--- config.mk ---
export PLATFORM = asap7
export DESIGN_NAME = s2_wr_arbiter
export DESIGN_NICKNAME = d
export VERILOG_FILES = /design/src/rtl/s2_wr_arbiter.sv
export SDC_FILE = /design/constraint.sdc
export NUM_CORES = 1
export LEC_CHECK = 0
export BUFFER_PORTS_ARGS = -buffer_cell BUFx2_ASAP7_75t_R
export CORE_UTILIZATION = 55
export CORNER = BC
export CTS_BUF_LIST = BUFx4_ASAP7_75t_R
export CTS_CLUSTER_DIAMETER = 10
export DETAILED_ROUTE_END_ITERATION = 10
export PLACE_DENSITY = 0.92
export SLEW_MARGIN = 20
export SYNTH_ARGS = -nofsm -noshare
export SYNTH_HDL_FRONTEND = slang
export SYNTH_SLANG_ARGS = --single-unit
--- constraint.sdc ---
# times in ps, capacitances in fF
create_clock -name ACLK -period 287 [get_ports ACLK]
set_input_delay 28.7 -clock ACLK [delete_from_list [all_inputs] [get_ports ACLK]]
set_output_delay 28.7 -clock ACLK [all_outputs]
set_load 1 [all_outputs]
--- src/rtl/s2_wr_arbiter.sv ---
// S2 write-path round-robin arbiter: holds one grant from AW acceptance through B.
// Optional watchdog enabled by defining S2_ARB_TIMEOUT_EN.
module s2_wr_arbiter #(
  parameter int NUM_MASTERS    = 4,
  parameter int LEN_W          = 4,
  parameter int TIMEOUT_CYCLES = 256,
  localparam int IDX_W         = $clog2(NUM_MASTERS)
) (
  input  logic                   ACLK,
  input  logic                   ARESET,
  input  logic [NUM_MASTERS-1:0] req_awvalid,
  input  logic                   s_awvalid,
  input  logic                   s_awready,
  input  logic [LEN_W-1:0]       s_awlen,
  input  logic                   s_wvalid,
  input  logic                   s_wready,
  input  logic                   s_wlast,
  input  logic                   s_bvalid,
  input  logic                   s_bready,
  output logic [NUM_MASTERS-1:0] grant,
  output logic [IDX_W-1:0]       grant_idx,
  output logic                   aw_en,
  output logic                   w_en,
  output logic                   b_en,
  output logic                   busy,
  output logic                   len_err,
  output logic                   timeout_err
);

  typedef enum logic [1:0] {IDLE, AW, W, B} state_t;

  state_t                 state, state_nxt;
  logic [IDX_W-1:0]       last_idx;
  logic [IDX_W-1:0]       pick_idx;
  logic [NUM_MASTERS-1:0] hi_req;
  logic [LEN_W-1:0]       awlen_q;
  logic [LEN_W:0]         beat_cnt;
  logic                   aw_hs, w_hs, b_hs;
  logic                   timeout_hit;

  assign aw_hs = s_awvalid & s_awready;
  assign w_hs  = s_wvalid & s_wready;
  assign b_hs  = s_bvalid & s_bready;

  // Requests above last_idx take priority; otherwise wrap to the lowest index.
  always_comb begin
    hi_req   = '0;
    pick_idx = '0;
    for (int k = 0; k < NUM_MASTERS; k++)
      hi_req[k] = req_awvalid[k] && (k > int'(last_idx));
    for (int k = NUM_MASTERS - 1; k >= 0; k--)
      if (req_awvalid[k]) pick_idx = IDX_W'(k);
    for (int k = NUM_MASTERS - 1; k >= 0; k--)
      if (hi_req[k]) pick_idx = IDX_W'(k);
  end

  // NOTE: state_nxt is defaulted before the case so no path leaves it unassigned (no latch).
  always_comb begin
    state_nxt = state;
    case (state)
      IDLE:    if (|req_awvalid)     state_nxt = AW;
      AW:      if (aw_hs)            state_nxt = W;
      W:       if (w_hs && s_wlast)  state_nxt = B;
      B:       if (b_hs)             state_nxt = IDLE;
      default:                       state_nxt = IDLE;
    endcase
    if (timeout_hit) state_nxt = IDLE;
  end

  assign aw_en = (state == AW);
  assign w_en  = (state == W);
  assign b_en  = (state == B);
  assign busy  = (state != IDLE);

  // NOTE: all registered state uses non-blocking assignments so every flop samples pre-edge values.
  always_ff @(posedge ACLK or posedge ARESET) begin
    if (ARESET) begin
      state     <= IDLE;
      grant     <= '0;
      grant_idx <= '0;
      last_idx  <= IDX_W'(NUM_MASTERS - 1);
      awlen_q   <= '0;
      beat_cnt  <= '0;
      len_err   <= 1'b0;
    end else begin
      state <= state_nxt;
      case (state)
        IDLE: if (|req_awvalid) begin
          grant     <= NUM_MASTERS'(1) << pick_idx;
          grant_idx <= pick_idx;
        end
        AW: if (aw_hs) begin
          awlen_q  <= s_awlen;
          beat_cnt <= '0;
        end
        W: if (w_hs) begin
          if (!(&beat_cnt)) beat_cnt <= beat_cnt + 1'b1;
          // A final beat must land exactly on awlen; any non-final beat at or past it overruns.
          if (s_wlast ? (beat_cnt != {1'b0, awlen_q}) : (beat_cnt >= {1'b0, awlen_q}))
            len_err <= 1'b1;
        end
        B: if (b_hs) begin
          last_idx <= grant_idx;
          grant    <= '0;
        end
        default: ;
      endcase
      if (timeout_hit) begin
        last_idx <= grant_idx;
        grant    <= '0;
      end
    end
  end

`ifdef S2_ARB_TIMEOUT_EN
  logic [15:0] wd_cnt;

  assign timeout_hit = (state != IDLE) && (wd_cnt == 16'(TIMEOUT_CYCLES - 1));
  assign timeout_err = timeout_hit;

  always_ff @(posedge ACLK or posedge ARESET) begin
    if (ARESET)                                     wd_cnt <= '0;
    else if ((state_nxt != state) || (state == W && w_hs)) wd_cnt <= '0;
    else if (state != IDLE)                         wd_cnt <= wd_cnt + 16'd1;
  end
`else
  logic unused_timeout_cfg;

  assign unused_timeout_cfg = |TIMEOUT_CYCLES;
  assign timeout_hit        = 1'b0;
  assign timeout_err        = 1'b0;
`endif

endmodule
==> results.py, run 1 <==
metrics = {
    "global_route": {
        "grt_usage_pct": 7.32,
        "grt_first_pass_wirelength_um": 544,
        "grt_max_degree": 21,
        "first_global_vias": 1296,
        "grt.overflow.total": 0,
    },
    "power_and_ir_drop": {
        "worst_ir_drop_vdd_uv": 10500,
        "power_w": 0.000526,
        "p_leak_nw": 10.1,
        "p_per_area_mw_per_mm2": 24800,
    },
    "die": {
        "die_footprint_sq_um": 58.0,
        "floorplan.die.height_um": 7.62,
        "initial_cell_density_of_the_core_pct": 57.8,
        "die_x_um": 7.62,
        "placeableCoreArea_sq_um": 30.0,
        "floorplan.rows": 20,
        "top_ports": 29,
    },
    "placed_design": {
        "count_of_input_and_output_buffers": 27,
        "place_congestion": 0.535,
        "placedCellCount": 213,
        "dpl.hpwl_um": 271,
    },
    "sta": {
        "maxClockFrequency_mhz": 5100,
        "layout_min_cycle_time_ps": 196,
        "finalSetupTns_ps": 0,
        "worst-slew-pin-transition_ps": 123,
        "timing.slew.headroom_pct": 61.6,
        "finalHoldViolations": 0,
        "worst_hold_slack_ps": 2.73,
        "finClkSkew_ps": 1.55,
        "setup_viol": 0,
        "maxSlewViolCount": 0,
        "final_critical_path_share_of_the_clock_period_pct": 68.4,
        "rsz0062_at_grt": "no",
    },
    "detailed_routing": {
        "wl_m3_um": 174,
        "post-route-drc-count": 0,
        "viasPerCell": 6.29,
        "route.vias.total": 1366,
        "dr_wl_m4_um": 34,
        "detailedRoute.firstIterationViolations": 38,
        "drt-m2-wl_um": 108,
        "postRouteAntennaNets": 0,
        "routed_wirelength_um": 333,
        "detail_route.wl_per_cell_um": 1.53,
        "drt-pass1-iter-count": 2,
    },
    "clock_network": {
        "post_cts.repair.setup_buffers": 0,
        "cts_root_buffer": "BUFx4_ASAP7_75t_R",
        "worst_skew_pair.late_latency_ps": 39,
        "clock_tree.buffer_depth": 2,
        "cts-resized-gates": 0,
        "hold_buffers": 0,
        "clk_transition_reported_paths_ps": 16,
        "htree_num_levels": 1,
        "tritoncts.num_buffers": 3,
        "cts_sinks": 20,
        "cts_tree": "done",
    },
    "cells_and_area": {
        "finish.net_count": 195,
        "syn2layout_area_growth_pct": 22.3,
        "fill_cells": 158,
        "finish.utilization_pct": 70.7,
        "final_cell_count_no_fill": 217,
        "post_route_cells_drive_above_1_share_pct": 34.5,
        "diodes": 0,
    },
    "setup_path": {
        "critical_path.n_buffers_inverters": 2,
        "slowest_stage": "DFFASRHQNx1_ASAP7_75t_R",
        "timing.setup.critical_path_class": "reg2out",
        "critPathRequiredTime_ps": 258,
        "critPathMaxStageDelay_ps": 75,
        "critPathCaptureType": "output pin",
        "critPathTopFamily": "flip-flops",
        "regToRegStartpoint": "state[1]",
        "timing.critical_path.arrival_ps": 168,
        "largest_fanout_of_any_net_on_the_critical_path": 12,
        "worst_setup_path_start_kind": "flop",
        "worst_setup_path_startpoint": "state[1]",
        "critical_path.cell_chain": "INVx2 > AND2x2 > BUFx2",
    },
    "logic_synthesis": {
        "synth_top_cell_by_area": "DFFASRHQNx1_ASAP7_75t_R",
        "seq_area_frac_synth_pct": 43.7,
        "cell_types_occupying_the_most_area_after_synthesis": "DFFASRHQNx1_ASAP7_75t_R (44%), OA21x2_ASAP7_75t_R (6.5%), INVx1_ASAP7_75t_R (6.0%)",
        "synthArstFlopShare_pct": 100,
        "synth.lib_cells_used.distinct": 33,
        "synthCells": 131,
        "yosys.area.top_type_share_pct": 43.7,
        "ys_seq_elements": 20,
        "post_synth.cell_area_avg_sq_um": 0.133,
        "synth_ff_type": "DFFASRHQNx1_ASAP7_75t_R",
        "synth.cell_area_sq_um": 17.4,
        "synth_common_cells": "INVx1_ASAP7_75t_R (24), DFFASRHQNx1_ASAP7_75t_R (20), NAND2x1_ASAP7_75t_R (11), OA21x2_ASAP7_75t_R (11)",
        "synth_warnings": 1,
        "synth_most_common_cell": "INVx1_ASAP7_75t_R",
    },
    "run_status": {
        "run_status": "finished clean",
    },
    "flow_run": {
        "max-cap-violations": 0,
    },
    "min_path": {
        "hold_path.startpoint": "s_awlen[3]",
        "holdCritPathClass": "in2reg",
    },
}
[report_power, final]
group	total, W	switching [W]	internal (W)	leakage, nW
clock	0.0000589	0.0000326	0.0000263	0.261
combinational	0.000251	0.000114	0.000137	7.54
sequential	0.000217	0.0000546	0.000162	2.26
total	0.000526	0.000201	0.000325	10.1
[worst paths after layout]
kind	end	slack, ps	cells after the start
worst max-delay path	w_en	91	3
worst min-delay path	awlen_q[3]	3	2
worst max register to register	beat_cnt[1]	96	5
worst min register to register	grant[2]	39	1
max in group asynchronous	last_idx[1]	220	2
min in group asynchronous	grant_idx[1]	17	2
[final cells by class]
type / count / area [sq um] / area share (%)
tap: 40 / 1.17 / 5.49
sequential: 20 / 7.58 / 35.7
clock inverter: 1 / 0.0583 / 0.275
inverter: 26 / 1.20 / 5.63
clock buffer: 3 / 0.306 / 1.44
multi-input combinational: 79 / 8.05 / 37.9
timing repair buffer: 27 / 1.97 / 9.27
tie: 21 / 0.919 / 4.32
[state kept, by name, indices dropped and copies added (netlist names)]
register   cells
grant          4
state          2
grant_idx      2
beat_cnt       5
last_idx       2
awlen_q        4
len_err        1
[cells in the final DEF (no fill, tap or decap), types with 3 or more instances in the layout]
| cell | synthesis | layout |
|---|---|---|
| TIEHIx1_ASAP7_75t_R | 1 | 20 |
| OR2x2_ASAP7_75t_R | 6 | 6 |
| OA211x2_ASAP7_75t_R | 3 | 3 |
| OA21x2_ASAP7_75t_R | 11 | 11 |
| AND3x1_ASAP7_75t_R | 5 | 5 |
| AO32x1_ASAP7_75t_R | 3 | 3 |
| AOI21x1_ASAP7_75t_R | 3 | 3 |
| BUFx2_ASAP7_75t_R | 1 | 27 |
| NAND2x1_ASAP7_75t_R | 11 | 11 |
| BUFx4_ASAP7_75t_R | 0 | 3 |
| INVx1_ASAP7_75t_R | 24 | 24 |
| NOR2x1_ASAP7_75t_R | 4 | 4 |
| AO21x1_ASAP7_75t_R | 6 | 6 |
| OR4x1_ASAP7_75t_R | 3 | 3 |
| DFFASRHQNx1_ASAP7_75t_R | 20 | 20 |
| OR3x1_ASAP7_75t_R | 5 | 5 |
| AND2x2_ASAP7_75t_R | 4 | 4 |
[kinds of logic after synthesis]
| logic type | synth area share [%] |
|---|---|
| buf+inv | 9.49 |
| xor+xnor | 0.924 |
| other cells | 0.504 |
| flops | 43.7 |
| compound gates | 22.0 |
| simple gates | 23.4 |
[per-layer routing]
| metal | share of wire [%] | GRT usage [%] | vias to the layer above |
|---|---|---|---|
| M2 | 32 | 14.0 | 728 |
| M1 | - | - | 511 |
| M3 | 52 | 15.9 | 105 |
| M6 | 0 | 0 | 0 |
| M4 | 10 | 2.54 | 22 |
| M7 | 0 | 0 | - |
| M5 | 4.8 | 3.32 | 0 |
[stage by stage]
step,cell area (sq um),setup slack (ps)
floorplan,18.2,121
global placement,20.9,104
detailed placement,20.9,99.3
CTS,21.2,91.8
global route,21.2,86.8
finish,21.2,90.8
(Power assumes the default switching activity.)
==> run 2, diff against run 1 <==
--- a/config.mk
+++ b/config.mk
@@ -6,12 +6,12 @@
 export NUM_CORES = 1
 export LEC_CHECK = 0
 export BUFFER_PORTS_ARGS = -buffer_cell BUFx2_ASAP7_75t_R
-export CORE_UTILIZATION = 55
+export CORE_UTILIZATION = 51
 export CORNER = BC
 export CTS_BUF_LIST = BUFx4_ASAP7_75t_R
 export CTS_CLUSTER_DIAMETER = 10
 export DETAILED_ROUTE_END_ITERATION = 10
-export PLACE_DENSITY = 0.92
+export PLACE_DENSITY = 0.9
 export SLEW_MARGIN = 20
 export SYNTH_ARGS = -nofsm -noshare
 export SYNTH_HDL_FRONTEND = slang
==> constraint.sdc (replaced) <==
# times in ps, capacitances in fF
create_clock -name ACLK -period 170 [get_ports ACLK]
set_input_delay 17 -clock ACLK [delete_from_list [all_inputs] [get_ports ACLK]]
set_output_delay 17 -clock ACLK [all_outputs]
set_load 1 [all_outputs]
==> results.py, run 2 (synthesis gave the netlist of run 1 again) <==
metrics = {
    "run_status": {
        "run_status": "finished clean",
    },
    "cells_and_area": {
        "max_reg_flops": 5,
        "finish.utilization_pct": 69.8,
        "final_common_cell": "BUFx2_ASAP7_75t_R",
        "syn2layout_area_growth_pct": 31.7,
        "register_with_the_most_flip_flops": "beat_cnt",
        "final_cell_count_no_fill": 237,
        "finish.net_count": 213,
        "post_route_cells_drive_above_1_share_pct": 41.5,
        "layout_common_cells": "BUFx2_ASAP7_75t_R (34), INVx1_ASAP7_75t_R (24), DFFASRHQNx1_ASAP7_75t_R (20), TIEHIx1_ASAP7_75t_R (20)",
        "diodes": 0,
        "biggest_registers_after_layout": "beat_cnt x5, awlen_q x4, grant x4",
    },
    "sta": {
        "finalHoldViolations": 0,
        "timing.slew.headroom_pct": 80.5,
        "fin_ws_ps": 4.97,
        "maxSlewViolCount": 0,
        "rsz0062_at_grt": "no",
        "maxClockFrequency_mhz": 6060,
        "worst-slew-pin-transition_ps": 62.4,
        "layout_min_cycle_time_ps": 165,
        "finalSetupTns_ps": 0,
        "setup_viol": 0,
        "finClkSkew_ps": 1.81,
        "final_critical_path_share_of_the_clock_period_pct": 97.1,
    },
    "clock_network": {
        "cts_tree": "done",
        "worst_skew_pair.late_latency_ps": 39,
        "clk_transition_reported_paths_ps": 17,
        "cts_sinks": 20,
        "clock_tree.buffer_depth": 2,
        "cts_root_buffer": "BUFx4_ASAP7_75t_R",
        "htree_num_levels": 1,
        "tritoncts.num_buffers": 3,
    },
    "detailed_routing": {
        "dr_wl_m4_um": 35,
        "routed_wirelength_um": 345,
        "detailedRoute.firstIterationViolations": 20,
        "route.vias.total": 1408,
        "post-route-drc-count": 0,
        "postRouteAntennaNets": 0,
        "detail_route.wl_per_cell_um": 1.46,
        "drt-m2-wl_um": 118,
        "viasPerCell": 5.94,
        "drt-pass1-iter-count": 2,
        "wl_m3_um": 170,
    },
    "placed_design": {
        "dpl.hpwl_um": 277,
        "count_of_input_and_output_buffers": 27,
        "place_ws_ps": 5.36,
        "placedCellCount": 225,
        "place_congestion": 0.498,
    },
    "die": {
        "floorplan.die.height_um": 7.84,
        "floorplan.rows": 21,
        "top_ports": 29,
        "die_x_um": 7.84,
        "die_footprint_sq_um": 61.4,
        "initial_cell_density_of_the_core_pct": 53.0,
        "placeableCoreArea_sq_um": 32.8,
    },
    "global_route": {
        "grt_max_degree": 13,
        "grt_first_pass_wirelength_um": 571,
        "grt.overflow.total": 0,
        "grt_usage_pct": 7.48,
        "first_global_vias": 1359,
    },
    "power_and_ir_drop": {
        "p_leak_nw": 11.5,
        "pwr-share-comb_pct": 54.4,
        "worst_ir_drop_vdd_uv": 18800,
        "p_per_area_mw_per_mm2": 41400,
        "internal_power_w": 0.000591,
        "sw_frac_of_total_pct": 37.6,
        "power.share.clock_pct": 11.1,
        "p_switching_w": 0.000356,
        "power_frac_seq_pct": 34.6,
    },
    "setup_path": {
        "critPathRequiredTime_ps": 153,
        "worst_setup_path_start_kind": "flop",
        "largest_fanout_of_any_net_on_the_critical_path": 6,
        "critPathCaptureType": "output pin",
        "timing.critical_path.arrival_ps": 148,
        "timing.setup.critical_path_class": "reg2out",
    },
    "min_path": {
        "holdCritPathClass": "in2reg",
    },
    "flow_run": {
        "max-cap-violations": 0,
    },
}
## run 2: per-stage QoR
| stage | hold WS [ps] | total power (W) | instance area (sq um) |
|---|---|---|---|
| after CTS | 1.41 | 0.000943 | 22.7 |
| after floorplan | 21.9 | 0.000715 | 18.2 |
| after global placement | 29.1 | 0.000819 | 21.8 |
| after detailed placement | 29.9 | 0.000831 | 21.8 |
| final | 1.71 | 0.000947 | 22.9 |
| after global routing | 0.00532 | 0.000981 | 22.9 |
## run 2: final timing paths
path | start | to | slack (ps) | cells past startpoint
hold reg to reg | grant[2] | grant[2] | 40 | 1
setup / recovery | state[1] | busy | 5 | 3
setup reg to reg | state[1] | grant[3] | 5 | 5
min in group asynchronous | ARESET | grant[0] | 12 | 4
max in group asynchronous | ARESET | beat_cnt[2] | 110 | 5
hold / removal | s_awlen[3] | awlen_q[3] | 2 | 3
## run 2: final cells by class
type,count,area (sq um)
repair buffers,45,3.44
clock inverters,1,0.0729
multi-input cells,79,8.12
flip-flops and latches,20,7.58
tie cells,21,0.919
inverters,26,1.20
well taps,42,1.22
fillers,171,9.90
clock buffers,3,0.306
## run 2: critical path, stage by stage, from the launching register on
cell                     delay, ps
DFFASRHQNx1_ASAP7_75t_R         56
BUFx3_ASAP7_75t_R               26
NAND2x2_ASAP7_75t_R             10
BUFx2_ASAP7_75t_R               15
## run 2: routing by layer
layer  share of wire (%)  up-vias  track usage (%)
M7                     0        -                0
M6                     0        0                0
M5                   5.8        0             4.47
M4                    10       18             2.01
M3                    49       95             14.9
M2                    34      748             15.6
M1                     -      547                -
## run 2: repair_timing
action                     4_1_cts  5_1_grt
setup endpoints to repair        1        2
pin swaps                        0        1
hold buffers                     6        1
gates resized for setup          0        2
setup buffers                    1        0
hold endpoints to repair        12        1
## run 2: power groups by stage
stage	registers (W)	logic (W)	clock network, W
2_1_floorplan	0.000332	0.000383	0
3_3_place_gp	0.000334	0.000486	0
3_5_place_dp	0.000336	0.000494	0
4_1_cts	0.000328	0.000510	0.000105
5_1_grt	0.000332	0.000537	0.000113
6_report	0.000327	0.000515	0.000105
==> run 3, diff against run 2 <==
--- a/config.mk
+++ b/config.mk
@@ -11,8 +11,10 @@
 export CTS_BUF_LIST = BUFx4_ASAP7_75t_R
 export CTS_CLUSTER_DIAMETER = 10
 export DETAILED_ROUTE_END_ITERATION = 10
+export HOLD_SLACK_MARGIN = 5.0
 export PLACE_DENSITY = 0.9
 export SLEW_MARGIN = 20
 export SYNTH_ARGS = -nofsm -noshare
 export SYNTH_HDL_FRONTEND = slang
 export SYNTH_SLANG_ARGS = --single-unit
+export TNS_END_PERCENT = 10
==> results.py, run 3 (synthesis gave the netlist of run 1 again) <==
metrics = {
    "die": {
        "floorplan.die.height_um": 7.84,
        "floorplan.rows": 21,
        "top_ports": 29,
        "die_footprint_sq_um": 61.4,
        "placeableCoreArea_sq_um": 32.8,
        "die_x_um": 7.84,
        "initial_cell_density_of_the_core_pct": 53.0,
    },
    "setup_path": {
        "critPathRequiredTime_ps": 198,
        "timing.critical_path.arrival_ps": 194,
        "timing.setup.critical_path_class": "reg2reg",
        "largest_fanout_of_any_net_on_the_critical_path": 6,
        "critPathCaptureType": "flop",
        "worst_setup_path_start_kind": "flop",
    },
    "cells_and_area": {
        "finish.instance_area_sq_um": 23.2,
        "biggest_registers_after_layout": "beat_cnt x5, awlen_q x4, grant x4",
        "post_route_cells_drive_above_1_share_pct": 43.0,
        "finish.net_count": 218,
        "final_cell_count_no_fill": 242,
        "final_common_cell": "BUFx2_ASAP7_75t_R",
        "layout_common_cells": "BUFx2_ASAP7_75t_R (39), INVx1_ASAP7_75t_R (24), DFFASRHQNx1_ASAP7_75t_R (20), TIEHIx1_ASAP7_75t_R (20)",
        "diodes": 0,
        "syn2layout_area_growth_pct": 33.8,
        "max_reg_flops": 5,
        "register_with_the_most_flip_flops": "beat_cnt",
    },
    "placed_design": {
        "placedCellCount": 225,
        "place_ws_ps": 5.36,
        "count_of_input_and_output_buffers": 27,
        "place_congestion": 0.498,
        "dpl.hpwl_um": 277,
        "placed_area_sq_um": 21.8,
    },
    "clock_network": {
        "htree_num_levels": 1,
        "clock_tree.buffer_depth": 2,
        "cts_tree": "done",
        "worst_skew_pair.late_latency_ps": 40,
        "cts_sinks": 20,
        "clk_transition_reported_paths_ps": 18,
        "cts_root_buffer": "BUFx4_ASAP7_75t_R",
        "tritoncts.num_buffers": 3,
    },
    "power_and_ir_drop": {
        "power.share.clock_pct": 11.1,
        "p_switching_w": 0.000358,
        "p_leak_nw": 11.7,
        "internal_power_w": 0.000593,
        "pwr-share-comb_pct": 54.5,
        "worst_ir_drop_vdd_uv": 17600,
        "sw_frac_of_total_pct": 37.7,
        "p_per_area_mw_per_mm2": 41000,
        "power_frac_seq_pct": 34.4,
    },
    "sta": {
        "worst-slew-pin-transition_ps": 62.2,
        "timing.slew.headroom_pct": 80.6,
        "rsz0062_at_grt": "no",
        "fin_ws_ps": 4.68,
        "maxClockFrequency_mhz": 6050,
        "finClkSkew_ps": 2.34,
        "final_critical_path_share_of_the_clock_period_pct": 97.2,
        "finalHoldViolations": 0,
        "maxSlewViolCount": 0,
        "setup_viol": 0,
        "finalSetupTns_ps": 0,
        "layout_min_cycle_time_ps": 165,
    },
    "detailed_routing": {
        "detail_route.wl_per_cell_um": 1.45,
        "postRouteAntennaNets": 0,
        "routed_wirelength_um": 351,
        "post-route-drc-count": 0,
        "detailedRoute.firstIterationViolations": 25,
        "wl_m3_um": 175,
        "drt-m2-wl_um": 123,
        "route.vias.total": 1410,
        "drt-pass1-iter-count": 3,
        "viasPerCell": 5.83,
        "dr_wl_m4_um": 30,
    },
    "run_status": {
        "run_status": "finished clean",
    },
    "global_route": {
        "grt_usage_pct": 7.52,
        "grt.overflow.total": 0,
        "grt_first_pass_wirelength_um": 573,
        "grt_max_degree": 13,
        "first_global_vias": 1386,
    },
    "min_path": {
        "holdCritPathClass": "in2reg",
    },
    "flow_run": {
        "max-cap-violations": 0,
    },
}
-- run 3: changes by cell type in the layout (fill, tap and decap cells not counted) --
| cell | change |
|---|---|
| BUFx2_ASAP7_75t_R | +5 |
-- run 3: timing repair --
item	in CTS	in global routing
pin swaps	0	1
gates resized for setup	0	2
endpoints found under the setup margin	1	2
endpoints found under the hold margin	13	1
setup buffers	1	0
hold buffers	11	1
-- run 3: path summary, 6_finish.rpt --
kind	from	slack, ps	cells after the start	endpoint
hold reg to reg	grant[2]	40	1	grant[2]
max in group asynchronous	ARESET	110	5	len_err
setup / recovery	state[0]	5	6	beat_cnt[1]
setup reg to reg	state[0]	5	6	beat_cnt[1]
min in group asynchronous	ARESET	11	4	grant[0]
hold / removal	s_awready	6	3	state[1]
-- run 3: final cells by class --
| class | count | area [sq um] |
|---|---|---|
| clock buffer | 3 | 0.306 |
| clock inverter | 1 | 0.0729 |
| fill | 162 | 9.54 |
| inverter | 26 | 1.20 |
| multi-input combinational | 79 | 8.12 |
| sequential | 20 | 7.58 |
| tap | 42 | 1.22 |
| tie | 21 | 0.919 |
| timing repair buffer | 50 | 3.81 |
-- run 3: power by group through the flow --
stage	clock network (W)	logic (W)	registers, W
after CTS	0.000105	0.000512	0.000328
after detailed placement	0	0.000494	0.000336
after global placement	0	0.000486	0.000334
final	0.000106	0.000518	0.000327
after global routing	0.000112	0.000539	0.000332
after floorplan	0	0.000383	0.000332
-- run 3: worst max-delay path, cell delays in order (launching register included) --
cell and delay [ps]:
DFFASRHQNx1_ASAP7_75t_R 45, BUFx3_ASAP7_75t_R 19, INVx4_ASAP7_75t_R 6, AND4x2_ASAP7_75t_R 34, AOI21x1_ASAP7_75t_R 11, OR4x1_ASAP7_75t_R 30
OAI21x1_ASAP7_75t_R 6
-- run 3: per-stage QoR --
stage / hold slack (ps) / util, % / power (W)
detailed placement: 29.9 / 66.6 / 0.000831
CTS: 5.13 / 70.4 / 0.000945
floorplan: 21.9 / - / 0.000715
finish: 5.88 / 70.9 / 0.000951
global placement: 29.1 / 66.6 / 0.000819
global route: 5.26 / 70.9 / 0.000983
-- run 3: routing by layer --
| metal | track usage [%] | vias to the layer above | share of wire [%] |
|---|---|---|---|
| M6 | 0 | 0 | 0 |
| M1 | - | 557 | - |
| M7 | 0 | - | 0 |
| M2 | 15.5 | 749 | 35 |
| M5 | 4.61 | 0 | 6.0 |
| M4 | 2.01 | 17 | 8.5 |
| M3 | 15.0 | 87 | 50 |
